===== src/rtl/sram_arbiter.sv =====
// Two-port arbiter and cycle sequencer for the external 512K x 16 async SRAM.
// Port A (stream DMA) has priority; port B is forced in after MAX_A_RUN A grants.
module sram_arbiter #(
   parameter int STROBE_CYC = 2,
   parameter int MAX_A_RUN  = 8
) (
   input  logic        clk,
   input  logic        rst,
   input  logic        a_req,
   input  logic        a_we,
   input  logic [1:0]  a_be,
   input  logic [18:0] a_adr,
   input  logic [15:0] a_wdata,
   output logic        a_ack,
   input  logic        b_req,
   input  logic        b_we,
   input  logic [1:0]  b_be,
   input  logic [18:0] b_adr,
   input  logic [15:0] b_wdata,
   output logic        b_ack,
   output logic [15:0] rdata,
   output logic        busy,
   output logic        owner,
   output logic [18:0] sram_adr,
   output logic [15:0] sram_dout,
   input  logic [15:0] sram_din,
   output logic        sram_t,
   output logic        cs_n,
   output logic        we_n,
   output logic        oe_n,
   output logic        ub_n,
   output logic        lb_n
);

   typedef enum logic [1:0] {IDLE, SETUP, STROBE, HOLD} state_t;

   state_t      state, state_nx;
   logic [3:0]  stb_cnt;
   logic [7:0]  run_cnt;
   logic        acc_we;
   logic [1:0]  acc_be;
   logic        grant, pick_b;
   logic        nx_we;
   logic [1:0]  nx_be;

   always_comb begin
      pick_b   = b_req && (!a_req || run_cnt == 8'(MAX_A_RUN));
      grant    = a_req || b_req;
      state_nx = state;
      case (state)
         IDLE:    if (grant) state_nx = SETUP;
         SETUP:   state_nx = STROBE;
         STROBE:  if (stb_cnt == 4'(STROBE_CYC - 1)) state_nx = HOLD;
         HOLD:    state_nx = IDLE;
         default: state_nx = IDLE;
      endcase
      // the winner's attributes must reach the pins on the same edge it is latched
      nx_we = acc_we;
      nx_be = acc_be;
      if (state == IDLE) begin
         nx_we = pick_b ? b_we : a_we;
         nx_be = pick_b ? b_be : a_be;
      end
   end

   // Pin controls are registered from the next state so the SRAM sees glitch-free strobes.
   always_ff @(posedge clk or negedge rst) begin
      if (!rst) begin
         state     <= IDLE;
         stb_cnt   <= '0;
         run_cnt   <= '0;
         acc_we    <= 1'b0;
         acc_be    <= 2'b00;
         owner     <= 1'b0;
         busy      <= 1'b0;
         a_ack     <= 1'b0;
         b_ack     <= 1'b0;
         rdata     <= '0;
         sram_adr  <= '0;
         sram_dout <= '0;
         sram_t    <= 1'b1;
         cs_n      <= 1'b1;
         we_n      <= 1'b1;
         oe_n      <= 1'b1;
         ub_n      <= 1'b1;
         lb_n      <= 1'b1;
      end else begin
         state   <= state_nx;
         stb_cnt <= (state == STROBE) ? 4'(stb_cnt + 4'd1) : 4'd0;
         if (state == IDLE && grant) begin
            owner    <= pick_b;
            acc_we   <= nx_we;
            acc_be   <= nx_be;
            sram_adr <= pick_b ? b_adr : a_adr;
            if (nx_we) sram_dout <= pick_b ? b_wdata : a_wdata;
            if (pick_b || !b_req)              run_cnt <= '0;
            else if (run_cnt != 8'(MAX_A_RUN)) run_cnt <= 8'(run_cnt + 8'd1);
         end
         if (state == STROBE && state_nx == HOLD && !acc_we) rdata <= sram_din;
         busy   <= (state_nx != IDLE);
         cs_n   <= (state_nx == IDLE);
         we_n   <= !(state_nx == STROBE && nx_we);
         oe_n   <= !(state_nx == STROBE && !nx_we);
         sram_t <= !(state_nx != IDLE && nx_we);
         ub_n   <= (state_nx == IDLE) || !nx_be[1];
         lb_n   <= (state_nx == IDLE) || !nx_be[0];
         a_ack  <= (state_nx == HOLD) && !owner;
         b_ack  <= (state_nx == HOLD) && owner;
      end
   end

endmodule


===== config.mk =====
export PLATFORM = ihp-sg13g2
export DESIGN_NAME = sram_arbiter
export DESIGN_NICKNAME = d
export VERILOG_FILES = /design/src/rtl/sram_arbiter.sv
export SDC_FILE = /design/constraint.sdc
export NUM_CORES = 1
export LEC_CHECK = 0
export ABC_AREA = 1
export BUFFER_PORTS_ARGS = -buffer_cell sg13g2_buf_2
export CORE_ASPECT_RATIO = 1.25
export CORE_MARGIN = 17
export CORE_UTILIZATION = 45
export DETAILED_ROUTE_END_ITERATION = 10
export GPL_TIMING_DRIVEN = 0
export HOLD_SLACK_MARGIN = 0.03
export PLACE_DENSITY = 0.82
export SLEW_MARGIN = 20
export SYNTH_ARGS = -nofsm -noshare
export SYNTH_HDL_FRONTEND = slang
export SYNTH_SLANG_ARGS = --single-unit

===== constraint.sdc =====
create_clock -name clk -period 1.04 [get_ports clk]
set_input_delay 0.052 -clock clk [delete_from_list [all_inputs] [get_ports clk]]
set_output_delay 0.052 -clock clk [all_outputs]
set_load 0.01 [all_outputs]

# ---- After elaboration in Yosys (flattened, before gate mapping)
# Cells that the tools add are included.
dict set report word_totals {
  reg_bits 78
  latchBits 0
  ram_bits 0
  mem_bits_ro 0
  inputBits 96
  output_inout_bits 61
  wordCells 70
  memories 0
}
dict set report op_classes {
  addsub 2
  mul 0
  n_div 0
  order_cmp 0
  eq_ne 8
  shifts 0
  n_mux 12
  bitwise 0
  reduce_logical 30
}
# op n
set ops {}
lappend ops {{two-way mux 19 bit} 1}
lappend ops {{two-way mux 16 bit} 1}
lappend ops {{two-way mux 8 bit} 2}
lappend ops {{zero test 1 bit} 10}
lappend ops {{logical AND 1 bit} 9}
lappend ops {{adder 8 x 1 -> 8 bit, second input constant} 1}
lappend ops {{== test 2 bit, second input constant} 4}
lappend ops {{== test 8 x 4 -> 1 bit, second input constant} 1}
lappend ops {{two-way mux 2 bit} 4}
lappend ops {{!= test 8 x 4 -> 1 bit, second input constant} 1}
lappend ops {{one-hot mux 2 bit (4 select lines)} 1}
lappend ops {{logical OR 1 bit} 5}
lappend ops {{adder 4 x 1 -> 4 bit, second input constant} 1}
lappend ops {{== test 4 x 1 -> 1 bit, second input constant} 1}
lappend ops {{zero test 2 bit} 2}
lappend ops {{two-way mux 4 bit} 1}
lappend ops {{AND reduction 2 bit} 2}
lappend ops {{nonzero test 2 bit} 2}
lappend ops {{== test 2 x 1 -> 1 bit, second input constant} 1}
lappend ops {{two-way mux 1 bit} 2}

# ---- Longest topological paths before layout
# Gate-level depths: netlist of run 1.
dict set report depth {
  depth_word 8
  depth_mapped 12
  ltp_nobuf 10
}

# ---- Worst setup path before layout of run 1
# Ideal clock, no wire load.
dict set report synth_timing {
  kind {register to register}
  from {register run_cnt[5]}
  to {register sram_dout[6]}
  setup_time_ns 0.120
  t_arrival_ns 0.867
  t_required_ns 0.920
  slack_ns 0.053
  stages_incl_launch_ff 13
  n_path_buf 2
  period_less_slack_ns 0.987
  cell_sequence {dfrbpq_1 inv_2 nand2_1 nor2_1 nand2_1 nand2_2 nand2_2 nand2b_1 nand3_1 buf_4 buf_4 nand2_1 nand2_1}
}
dict set report synth_via {
  elab_chain_cells 6
  elab_cells_between_ends 7
  cone_classes {eq/ne: 1; mux: 3; reduce/logical: 3}
}
# item line_no
set synth_rtl {}
lappend synth_rtl {{from (decl)} 39} ;# logic [7:0] run_cnt;
lappend synth_rtl {{from (signal assigned)} 97} ;# else if (run_cnt != 8'(MAX_A_RUN)) run_cnt <= 8'(run_cnt + 8'd1);
lappend synth_rtl {{== test 8 x 4 -> 1 bit *} 47} ;# pick_b = b_req && (!a_req || run_cnt == 8'(MAX_A_RUN));
lappend synth_rtl {{logical OR 1 bit *} 47}
lappend synth_rtl {{logical AND 1 bit *} 47}
lappend synth_rtl {{two-way mux 1 bit} 61} ;# nx_we = pick_b ? b_we : a_we;
lappend synth_rtl {{two-way mux 1 bit} 60} ;# if (state == IDLE) begin
lappend synth_rtl {{AND reduction 2 bit (no source line)} n/a}
lappend synth_rtl {{to (signal assigned)} 95} ;# if (nx_we) sram_dout <= pick_b ? b_wdata : a_wdata;
lappend synth_rtl {{to (decl)} 25} ;# output logic [15:0] sram_dout,
# Mark *: on every way between the ends. The rest lies on a longest branch, timed or not.
# A chain may end at the register's enable or synchronous reset.

# ---- Worst setup path in the final report of run 1
dict set report layout_timing {
  from {register run_cnt[2]}
  to {register ub_n}
}
dict set report layout_via {
  elab_chain_cells 7
}
# item line_no
set layout_rtl {}
lappend layout_rtl {{== test 8 x 4 -> 1 bit} 47}
lappend layout_rtl {{logical OR 1 bit} 47}
lappend layout_rtl {{logical AND 1 bit} 47}
lappend layout_rtl {{two-way mux 2 bit} 62} ;# nx_be = pick_b ? b_be : a_be;
lappend layout_rtl {{two-way mux 2 bit} 60}
lappend layout_rtl {{zero test 1 bit} 105} ;# ub_n <= (state_nx == IDLE) || !nx_be[1];
lappend layout_rtl {{logical OR 1 bit} 105}
lappend layout_rtl {{to (signal assigned)} 105}
lappend layout_rtl {{to (decl)} 31} ;# output logic ub_n,
# Every way passes these cells.

==> results.md, run 1 <==
- Number of diodes: 0
- Crit-path cells: inv_2 > nand2_2 > nor2_2 > nand2_2 > nand2_2 > nand2_2 > buf_2 > buf_8 > buf_16 > nand2b_1 > nand3_1 > a21oi_1
- Worst path bufs/invs: 4
- Wire length on Metal3: 9.94 mm
- Vias in the first global route: about 4.5k
- Synthesized area: 6740 sq um
- DRT Metal2 WL: 13.4 mm
- Vias: 4,951
- Maxcap violations: 0
- Crit path time final: approximately 1.4 ns
- Setup violations, final: 60
- Share of cells above drive strength 1: 0.377
- Final ANT Viol Nets: 0
- Unique masters post-synth: 23
- Post-synth top cells: nand2_1 (104), dfrbpq_1 (78), nand3_1 (46)
- CP arrival: 1.61 ns
- CP dominant cell by count: nand2_2
- Die height: 171 microns
- Routed Wire Length: roughly 27 mm
- Metal4 WL: 3.18 mm
- Post-DP HPWL: about 14 mm
- CORE AREA: 14,400 sq um
- Max Slew Vio Count: 0
- Syn_nets: 510
- Worst Path Required: 1.23 ns
- Worst-path clk slew: about 0.04 ns
- Gr usage total: 0.130
- First-pass GRT wire length: 34.9 mm
- Fillers: 473
- Finished Core Util: 0.815
- Yosys top cell area share: 0.567
- Relative slew slack: 0.891
- Final estimated routing congestion in global placement: roughly 0.58
- CTS tree: done
- Worst setup margin: -0.379 ns
- Flop-to-flop setup slack: -0.38 ns
- VDD IR-drop max: 0.0198 V
- Hold Path Class: input pin to async pin
- Clk sinks: 78
- R2r startpoint: run_cnt[2]
- I/O Buffers: 156
- GRT Residual Overflow: 0
- Max Fclk: 705 MHz
- DIE WIDTH: 143 microns
- Seq/Total Area, Yosys: 0.567
- Tap cells: 0
- Top_reg_cell synth: dfrbpq_1
- First DRT Iteration DRCs: 450
- Worst setup EP type: register
- CP Max Fanout: 4
- Nets: between 800 and 900
- Sequential Area: 3840 sq um
- Detailed-route DRC error count: 0
- Multi-input logic area: 2690 sq um
- Vias per cell: 6.39
- Placement Rows: 35
- Dpl ws: -0.558 ns
- Cell family with most CP delay: simple AND/OR/NAND/NOR gates
- Worst Path Class, Setup: register to register
- Mapped Avg Cell Area: 16.3 sq um
- Final Cycle Share: 1.36
- Largest net degree at the start of global routing: 17
- Final hold vios: 0
- Leak Pwr: just over 300 nW
- RSZ-0062 raised after global routing: true
- Die area: 24,500 sq um
- Clock buffer depth: 2
- Total CTS buffers: 17
- Yosys reg bits: 78
- Yosys Warn Count: 1
- Starting density of the core: 0.468
- Drt wl/cell: 34.3 microns
- Io pins: between 150 and 200
- Synth top area cells: dfrbpq_1 (57%), nand2_1 (11%), nand3_1 (6.2%)
- Critical path's largest stage delay: 0.20 ns
- DRT Pass-1 Iters: 4
- Max H-tree Level: 4
- Critical path's slowest cell: dfrbpq_2
- Initial antenna violation count: 0
- Startpoint types: register
- FF-to-FF End: ub_n
- Most common cell in the synthesized netlist: nand2_1
- Final Skew: about 0.011 ns
- Root buffer cell: buf_4
- Worst r2r path cells: 12
- Insertion delay to the later sink of the worst-skew pair: about 0.34 ns
- Worst slew pin tran: about 0.27 ns
- Pins over their fanout limit: 1
- Post-synthesis cell count: around 410
- P&R area growth vs syn: 74.2%
- Violated checks: max-fanout violations, negative setup slack
- Synth area leader: dfrbpq_1
- Status: finished with violations
- Pwr per Cell Area: 1120 nW/um^2
[state kept, by name (all words and copies together) (netlist names)]
name       count
sram_adr      19
rdata         16
sram_dout     16
run_cnt        8
stb_cnt        4
acc_be         2
state          2
a_ack          1
acc_we         1
b_ack          1
busy           1
cs_n           1
lb_n           1
oe_n           1
owner          1
sram_t         1
ub_n           1
we_n           1
[final cells by class]
class,count,share of cell area
clock inverter,2,0.000927
clock buffer,17,0.0334
timing repair buffer,343,0.354
inverter,31,0.0170
multi-input combinational,280,0.229
sequential,78,0.327
buffer,24,0.0388
[report_power, final]
group	internal, mW	switching, mW	total [mW]
clock network	1.17	0.854	2.02
logic	2.30	2.36	4.66
registers	5.89	0.537	6.43
[through the flow]
| stage | TNS [ns] | std cells | hold WS, ns | area [sq um] | total power [mW] |
|---|---|---|---|---|---|
| finish | -12.14 | 775 | 0.0566 | 11700 | 13.1 |
| CTS | -3.97 | 754 | 0.0378 | 11200 | 12.2 |
| global placement | -16.75 | 570 | 0.238 | 8160 | 9.22 |
| floorplan | 0 | 414 | 0.149 | 6740 | 7.86 |
| global route | -15.91 | 775 | 0.0290 | 11700 | 13.6 |
| detailed placement | -16.60 | 605 | 0.245 | 8410 | 9.45 |
[cells by family after synthesis]
family	synth area share
compound gates	0.0931
xor+xnor	0.00215
buf+inv	0.0635
flops	0.567
mux	0.0430
simple gates	0.232
[worst max-delay path by stage]
stage / end / from / depth (start not counted) / slack [ns]
after global placement: sram_adr[14] / rst / 1 / -0.20
after global routing: ub_n / run_cnt[2] / 12 / -0.43
after CTS: acc_be[1] / run_cnt[0] / 11 / -0.12
after detailed placement: acc_be[1] / run_cnt[6] / 12 / -0.56
after floorplan: sram_dout[6] / run_cnt[5] / 12 / 0.05
final: ub_n / run_cnt[2] / 12 / -0.38
[what timing repair did]
| action | in CTS | in global routing |
|---|---|---|
| setup buffers | 44 | 30 |
| endpoints found under the setup margin | 63 | 64 |
| hold endpoints to repair | 55 | 0 |
| pin swaps | 24 | 32 |
| gates resized for setup | 104 | 57 |
| hold buffers | 88 | 0 |
[per-layer routing]
| layer | GRT usage | share of wire |
|---|---|---|
| Metal2 | 0.349 | 0.50 |
| Metal3 | 0.174 | 0.37 |
| Metal4 | 0.0199 | 0.12 |
| Metal5 | 0 | 0.0019 |
[layout by cell type, fill, tap and decap left out, drive strengths merged]
master       synthesis  layout
a21oi               27      27
a22oi                1       1
and2                 1       1
buf                 25     296
dfrbpq              78      78
dlygate4sd3          0      88
inv                 31      33
mux2                16      16
nand2              108     108
nand2b               5       5
nand3               46      46
nand4                4       4
nor2                19      19
nor2b                2       2
nor3                 8       8
nor4                 1       1
o21ai               41      41
xnor2                1       1
No activity file was read; power rests on OpenSTA's default activity.
==> inputs of run 2 (changes only) <==
--- a/config.mk
+++ b/config.mk
@@ -7,13 +7,15 @@
 export LEC_CHECK = 0
 export ABC_AREA = 1
 export BUFFER_PORTS_ARGS = -buffer_cell sg13g2_buf_2
+export CELL_PAD_IN_SITES_DETAIL_PLACEMENT = 1
+export CELL_PAD_IN_SITES_GLOBAL_PLACEMENT = 1
 export CORE_ASPECT_RATIO = 1.25
 export CORE_MARGIN = 17
-export CORE_UTILIZATION = 45
+export CORE_UTILIZATION = 35
 export DETAILED_ROUTE_END_ITERATION = 10
 export GPL_TIMING_DRIVEN = 0
 export HOLD_SLACK_MARGIN = 0.03
-export PLACE_DENSITY = 0.82
+export PLACE_DENSITY = 0.83
 export SLEW_MARGIN = 20
 export SYNTH_ARGS = -nofsm -noshare
 export SYNTH_HDL_FRONTEND = slang
==> run 2 against run 1 <==
Effect of this change: the flow still finishes with violations (max-fanout violations, negative setup slack); register-to-register slack worse by 0.02 ns; maximum frequency down 1.6%; sequential power up 0.6%; die area up 22%; critical endpoint is now run_cnt[1]; largest power group unchanged.
==> results.md, run 2 (synthesized netlist as in run 1, its figures left out) <==
- Status: finished with violations
- Violated checks: max-fanout violations, negative setup slack
- Finished Core Util: 0.644
- Multi-input logic area: 2710 sq um
- Worst Path Class, Setup: register to register
- P&R area growth vs syn: 78.8%
- Setup violations, final: 52
- Most frequent cells in the layout: buf_2 (168), dlygate4sd3_1 (81), buf_1 (76)
- Crit-path cells: inv_4 > nand2_2 > buf_1 > buf_1 > buf_1 > buf_1 > buf_1 > buf_1 > buf_1 > buf_1 > buf_1 > buf_1 > buf_1 > nand4_1 > o21ai_1
- Worst r2r path cells: 15
- Tap cells: 0
- DRT Pass-1 Iters: 5
- Insertion delay to the later sink of the worst-skew pair: 0.30 ns
- FF-to-FF End: run_cnt[1]
- Post-DP HPWL: between 15 and 20 mm
- R2r startpoint: run_cnt[1]
- Gr usage total: 0.118
- Die height: 189 microns
- Initial antenna violation count: 0
- Routed Wire Length: about 30 mm
- Final Cycle Share: 1.39
- CP arrival: around 1.6 ns
- Pins over their fanout limit: 1
- Worst-path clk slew: roughly 0.03 ns
- CORE AREA: ~19,000 sq um
- Startpoint types: register
- CP dominant cell by count: buf_1
- Crit path to: run_cnt[1]
- Cell family with most CP delay: buffers and inverters
- Number of diodes: 0
- Placement Rows: 40
- Worst Path Required: 1.20 ns
- DIE WIDTH: 158 microns
- Largest register FFs: 19
- Io pins: 157
- CTS tree: done
- Largest net degree at the start of global routing: 17
- Vias per cell: 6.28
- Worst slew pin tran: 0.281 ns
- Critical path's largest stage delay: 0.22 ns
- Root buffer cell: buf_8
- Vias: 4,845
- Vias in the first global route: 4,728
- Final estimated routing congestion in global placement: 0.595
- Fillers: 1,168
- Final ANT Viol Nets: 0
- Area after DPL: ~8400 sq um
- Max Fclk: 693 MHz
- Worst setup margin: -0.403 ns
- I/O Buffers: 156
- Final hold vios: 0
- Final Skew: 0.0190 ns
- Share of cells above drive strength 1: 0.386
- First DRT Iteration DRCs: ~410
- Clk sinks: 78
- Die area: roughly 30,000 sq um
- Hold Path Class: input pin to register
- Maxcap violations: 0
- Leak Pwr: 457 nW
- Nets: around 870
- Relative slew slack: 0.888
- Max H-tree Level: 4
- First-pass GRT wire length: between 30 and 40 mm
- Flop-to-flop setup slack: -0.40 ns
- Most flop-heavy register: sram_adr
- Crit path time final: 1.44 ns
- Detailed-route DRC error count: 0
- Pwr per Cell Area: 1220 nW/um^2
- Leading cell type in the layout, fill and taps excluded: buf_2
- CP startpoint: run_cnt[1]
- RSZ-0062 raised after global routing: true
- VDD IR-drop max: 0.0265 V
- Total CTS buffers: 17
- Drt wl/cell: about 38 microns
- CP Max Fanout: 2
- Biggest regs: sram_adr: 19 flops, rdata: 16 flops, sram_dout: 16 flops
- Sequential Area: 3840 sq um
- Critical path's slowest cell: dfrbpq_2
- Post-route design area: 12,100 sq um
- Levels on crit path: 15
- Starting density of the core: 0.360
- Max Slew Vio Count: 0
- Worst path bufs/invs: 12
- Worst setup EP type: register
- GRT Residual Overflow: 0
- Clock buffer depth: 2
## run 2: changes by cell type in the layout (fill, tap and decap cells not counted), sizes merged
cell         delta
dlygate4sd3     -7
buf             +4
## run 2: report_power, final
group	internal, mW	switching (mW)	total, mW
sequential	5.89	0.573	6.47
combinational	2.30	2.53	4.82
clock	2.31	1.06	3.37
## run 2: layout make-up
cell class                 instances  area share
clock inverter                     2    0.000903
multi-input combinational        280       0.225
sequential                        78       0.318
inverter                          31      0.0164
timing repair buffer             339       0.343
buffer                            25      0.0343
clock buffer                      17      0.0622
## run 2: stage by stage
step                power, mW  setup TNS (ns)  hold WS, ns  setup slack, ns  instances
floorplan                7.86               0        0.149           0.0527        414
global placement         9.28          -19.04        0.236           -0.234        570
detailed placement       9.54          -22.09        0.247           -0.603        607
CTS                      13.7           -3.59       0.0332           -0.123        751
global route             15.2          -17.62       0.0402           -0.461        772
finish                   14.7          -13.01       0.0447           -0.403        772
## run 2: repair_timing
item | in CTS | in global routing
resized for setup | 124 | 42
setup buffers | 48 | 22
hold buffers | 78 | 3
setup endpoints to repair | 63 | 69
pin swaps | 31 | 20
hold endpoints to repair | 50 | 3
## run 2: routing by layer
metal   vias up  routed length (microns)  global-route usage
Metal5        -                      100                   0
Metal4       13                     2480             0.00542
Metal3      290                    10700               0.156
Metal2     2391                    16500               0.325
Metal1     2151                        -                   -
## run 2: how the worst min path moves through the flow
stage           startpoint            to  slack [ns]  cells past startpoint
5_1_grt         a_wdata[0]  sram_dout[0]        0.04                      5
6_report        a_wdata[5]  sram_dout[5]        0.04                      5
2_1_floorplan          rst         a_ack        0.15                      0
3_5_place_dp   sram_din[4]      rdata[4]        0.25                      2
4_1_cts         a_wdata[5]  sram_dout[5]        0.03                      5
3_3_place_gp     b_adr[18]  sram_adr[18]        0.24                      3
## run 2: tightest hold or removal path, cell delays in order
cell and delay (ns):
buf_2 0.06, nand2_1 0.04, nand2_1 0.06, nand3_1 0.05, nand2_1 0.05
==> inputs of run 3 (changes only) <==
--- a/config.mk
+++ b/config.mk
@@ -9,7 +9,7 @@
 export BUFFER_PORTS_ARGS = -buffer_cell sg13g2_buf_2
 export CELL_PAD_IN_SITES_DETAIL_PLACEMENT = 1
 export CELL_PAD_IN_SITES_GLOBAL_PLACEMENT = 1
-export CORE_ASPECT_RATIO = 1.25
+export CORE_ASPECT_RATIO = 1.2
 export CORE_MARGIN = 17
 export CORE_UTILIZATION = 35
 export DETAILED_ROUTE_END_ITERATION = 10
==> run 3 against run 2 <==
Effect of this change: register-to-register slack better by 0.095 ns; critical path depth shrank 3; count of clock-buffer cells in the layout unchanged; the run still ends with max-fanout violations, negative setup slack unresolved; largest cell class unchanged; clock power is essentially flat.
==> results.md, run 3 (synthesized netlist as in run 1, its figures left out) <==
- Worst-path clk slew: 0.03 ns
- Clock buffer depth: 2
- Initial antenna violation count: 0
- Setup violations, final: between 60 and 70
- Max Slew Vio Count: 0
- Tap cells: 0
- Vias per cell: 6.34
- Final Cycle Share: 1.30
- Max Fclk: ~740 MHz
- Die height: 186 microns
- Starting density of the core: 0.362
- Placement Rows: 39
- CP Max Fanout: 8
- Drt wl/cell: 38.9 microns
- Worst slew pin tran: 0.288 ns
- Hold WS: 0.0596 ns
- Gr usage total: 0.121
- Total CTS buffers: 17
- Largest register FFs: 19
- Number of diodes: 0
- Leading cell type in the layout, fill and taps excluded: buf_2
- Relative slew slack: 0.885
- DRT Pass-1 Iters: 5
- VDD IR-drop max: approximately 0.023 V
- Startpoint types: register
- Fillers: 1,144
- Sequential Area: 3840 sq um
- Most flop-heavy register: sram_adr
- Final hold vios: 0
- Post-route design area: between 10,000 and 15,000 sq um
- First-pass GRT wire length: between 30 and 40 mm
- Maxcap violations: 0
- Worst r2r path cells: 12
- DIE WIDTH: 161 microns
- Hold Path Class: input pin to register
- DRT Metal2 WL: 16.3 mm
- Violated checks: max-fanout violations, negative setup slack
- CP arrival: approximately 1.5 ns
- P&R area growth vs syn: 76.4%
- Crit path time final: 1.35 ns
- Insertion delay to the later sink of the worst-skew pair: 0.30 ns
- Worst Hold Depth: 5
- Final estimated routing congestion in global placement: slightly below 0.6
- Worst Path Class, Setup: register to register
- Final ANT Viol Nets: 0
- Area after DPL: 8410 sq um
- CORE AREA: 18,600 sq um
- Most frequent cells in the layout: buf_2 (166), nand2_1 (89), dlygate4sd3_1 (74)
- Wire length on Metal3: 10.7 mm
- Worst setup margin: -0.308 ns
- Die area: 29,900 sq um
- Final Skew: 0.0198 ns
- Metal4 WL: 2.12 mm
- Clk sinks: 78
- Worst Path Required: 1.21 ns
- Cells after DPL: around 600
- Routed Wire Length: 29.2 mm
- RSZ-0062 raised after global routing: true
- Pins over their fanout limit: 1
- Io pins: 157
- Vias in the first global route: 4,584
- I/O Buffers: roughly 160
- Post-DP HPWL: 15.5 mm
- Detailed-route DRC error count: 0
- Max H-tree Level: 4
- Root buffer cell: buf_8
- Leak Pwr: approximately 470 nW
- Multi-input logic area: 2630 sq um
- Vias: 4,757
- Nets: between 800 and 900
- Share of cells above drive strength 1: 0.371
- Non-filler instance count after layout: 750
- Top sig layer: Metal5
- GRT Residual Overflow: 0
- Power Total: 14.3 mW
- Worst setup EP type: register
- Pwr per Cell Area: around 1200 nW/um^2
- CTS tree: done
- First DRT Iteration DRCs: 420
- Status: finished with violations
- Largest net degree at the start of global routing: 17
- Biggest regs: sram_adr: 19 flops, rdata: 16 flops, sram_dout: 16 flops
## run 3: worst paths after layout
kind                             start            end  slack, ns
min in group asynchronous          rst           lb_n       0.15
hold / removal             b_wdata[10]  sram_dout[10]       0.06
max in group asynchronous          rst           busy       0.12
hold reg to reg             stb_cnt[0]     stb_cnt[0]       0.28
setup reg to reg            run_cnt[1]   sram_dout[6]      -0.31
setup / recovery            run_cnt[1]   sram_dout[6]      -0.31
## run 3: power by group
part | internal (mW) | switching, mW | total [mW]
sequential | 5.90 | 0.543 | 6.44
combinational | 2.15 | 2.35 | 4.50
clock | 2.31 | 1.08 | 3.39
## run 3: timing repair
item / CTS / global route
resized for setup: 117 / 40
hold endpoints to repair: 47 / 0
hold buffers: 74 / 0
endpoints found under the setup margin: 62 / 66
setup buffers: 38 / 16
pin swaps: 30 / 35
## run 3: layout make-up
| type | instances | share of cell area |
|---|---|---|
| buffer | 24 | 0.0394 |
| timing repair buffer | 318 | 0.336 |
| clock inverter | 2 | 0.000915 |
| clock buffer | 17 | 0.0630 |
| multi-input combinational | 280 | 0.221 |
| sequential | 78 | 0.323 |
| inverter | 31 | 0.0174 |
## run 3: critical path, cell delays in order, from the launching register on
cell and delay [ns]:
dfrbpq_2 0.19, inv_2 0.05, nand2_2 0.06, nor2_2 0.07
nand2_2 0.07, nand2_2 0.08, buf_2 0.10, nand3_1 0.15
nand2_2 0.09, buf_8 0.10, buf_16 0.08, nand3_1 0.10
nand2_1 0.07
## run 3: per-stage QoR
step	util	setup TNS [ns]	setup slack [ns]
2_1_floorplan	-	0	0.0527
3_3_place_gp	0.438	-18.83	-0.235
3_5_place_dp	0.452	-20.50	-0.646
4_1_cts	0.616	-4.01	-0.145
5_1_grt	0.639	-18.78	-0.414
6_report	0.639	-12.96	-0.308
## run 3: metal layers
metal / vias to the layer above / global-route usage
Metal5: - / 0
Metal4: 2 / 0.00909
Metal3: 236 / 0.153
Metal2: 2408 / 0.348
Metal1: 2111 / -
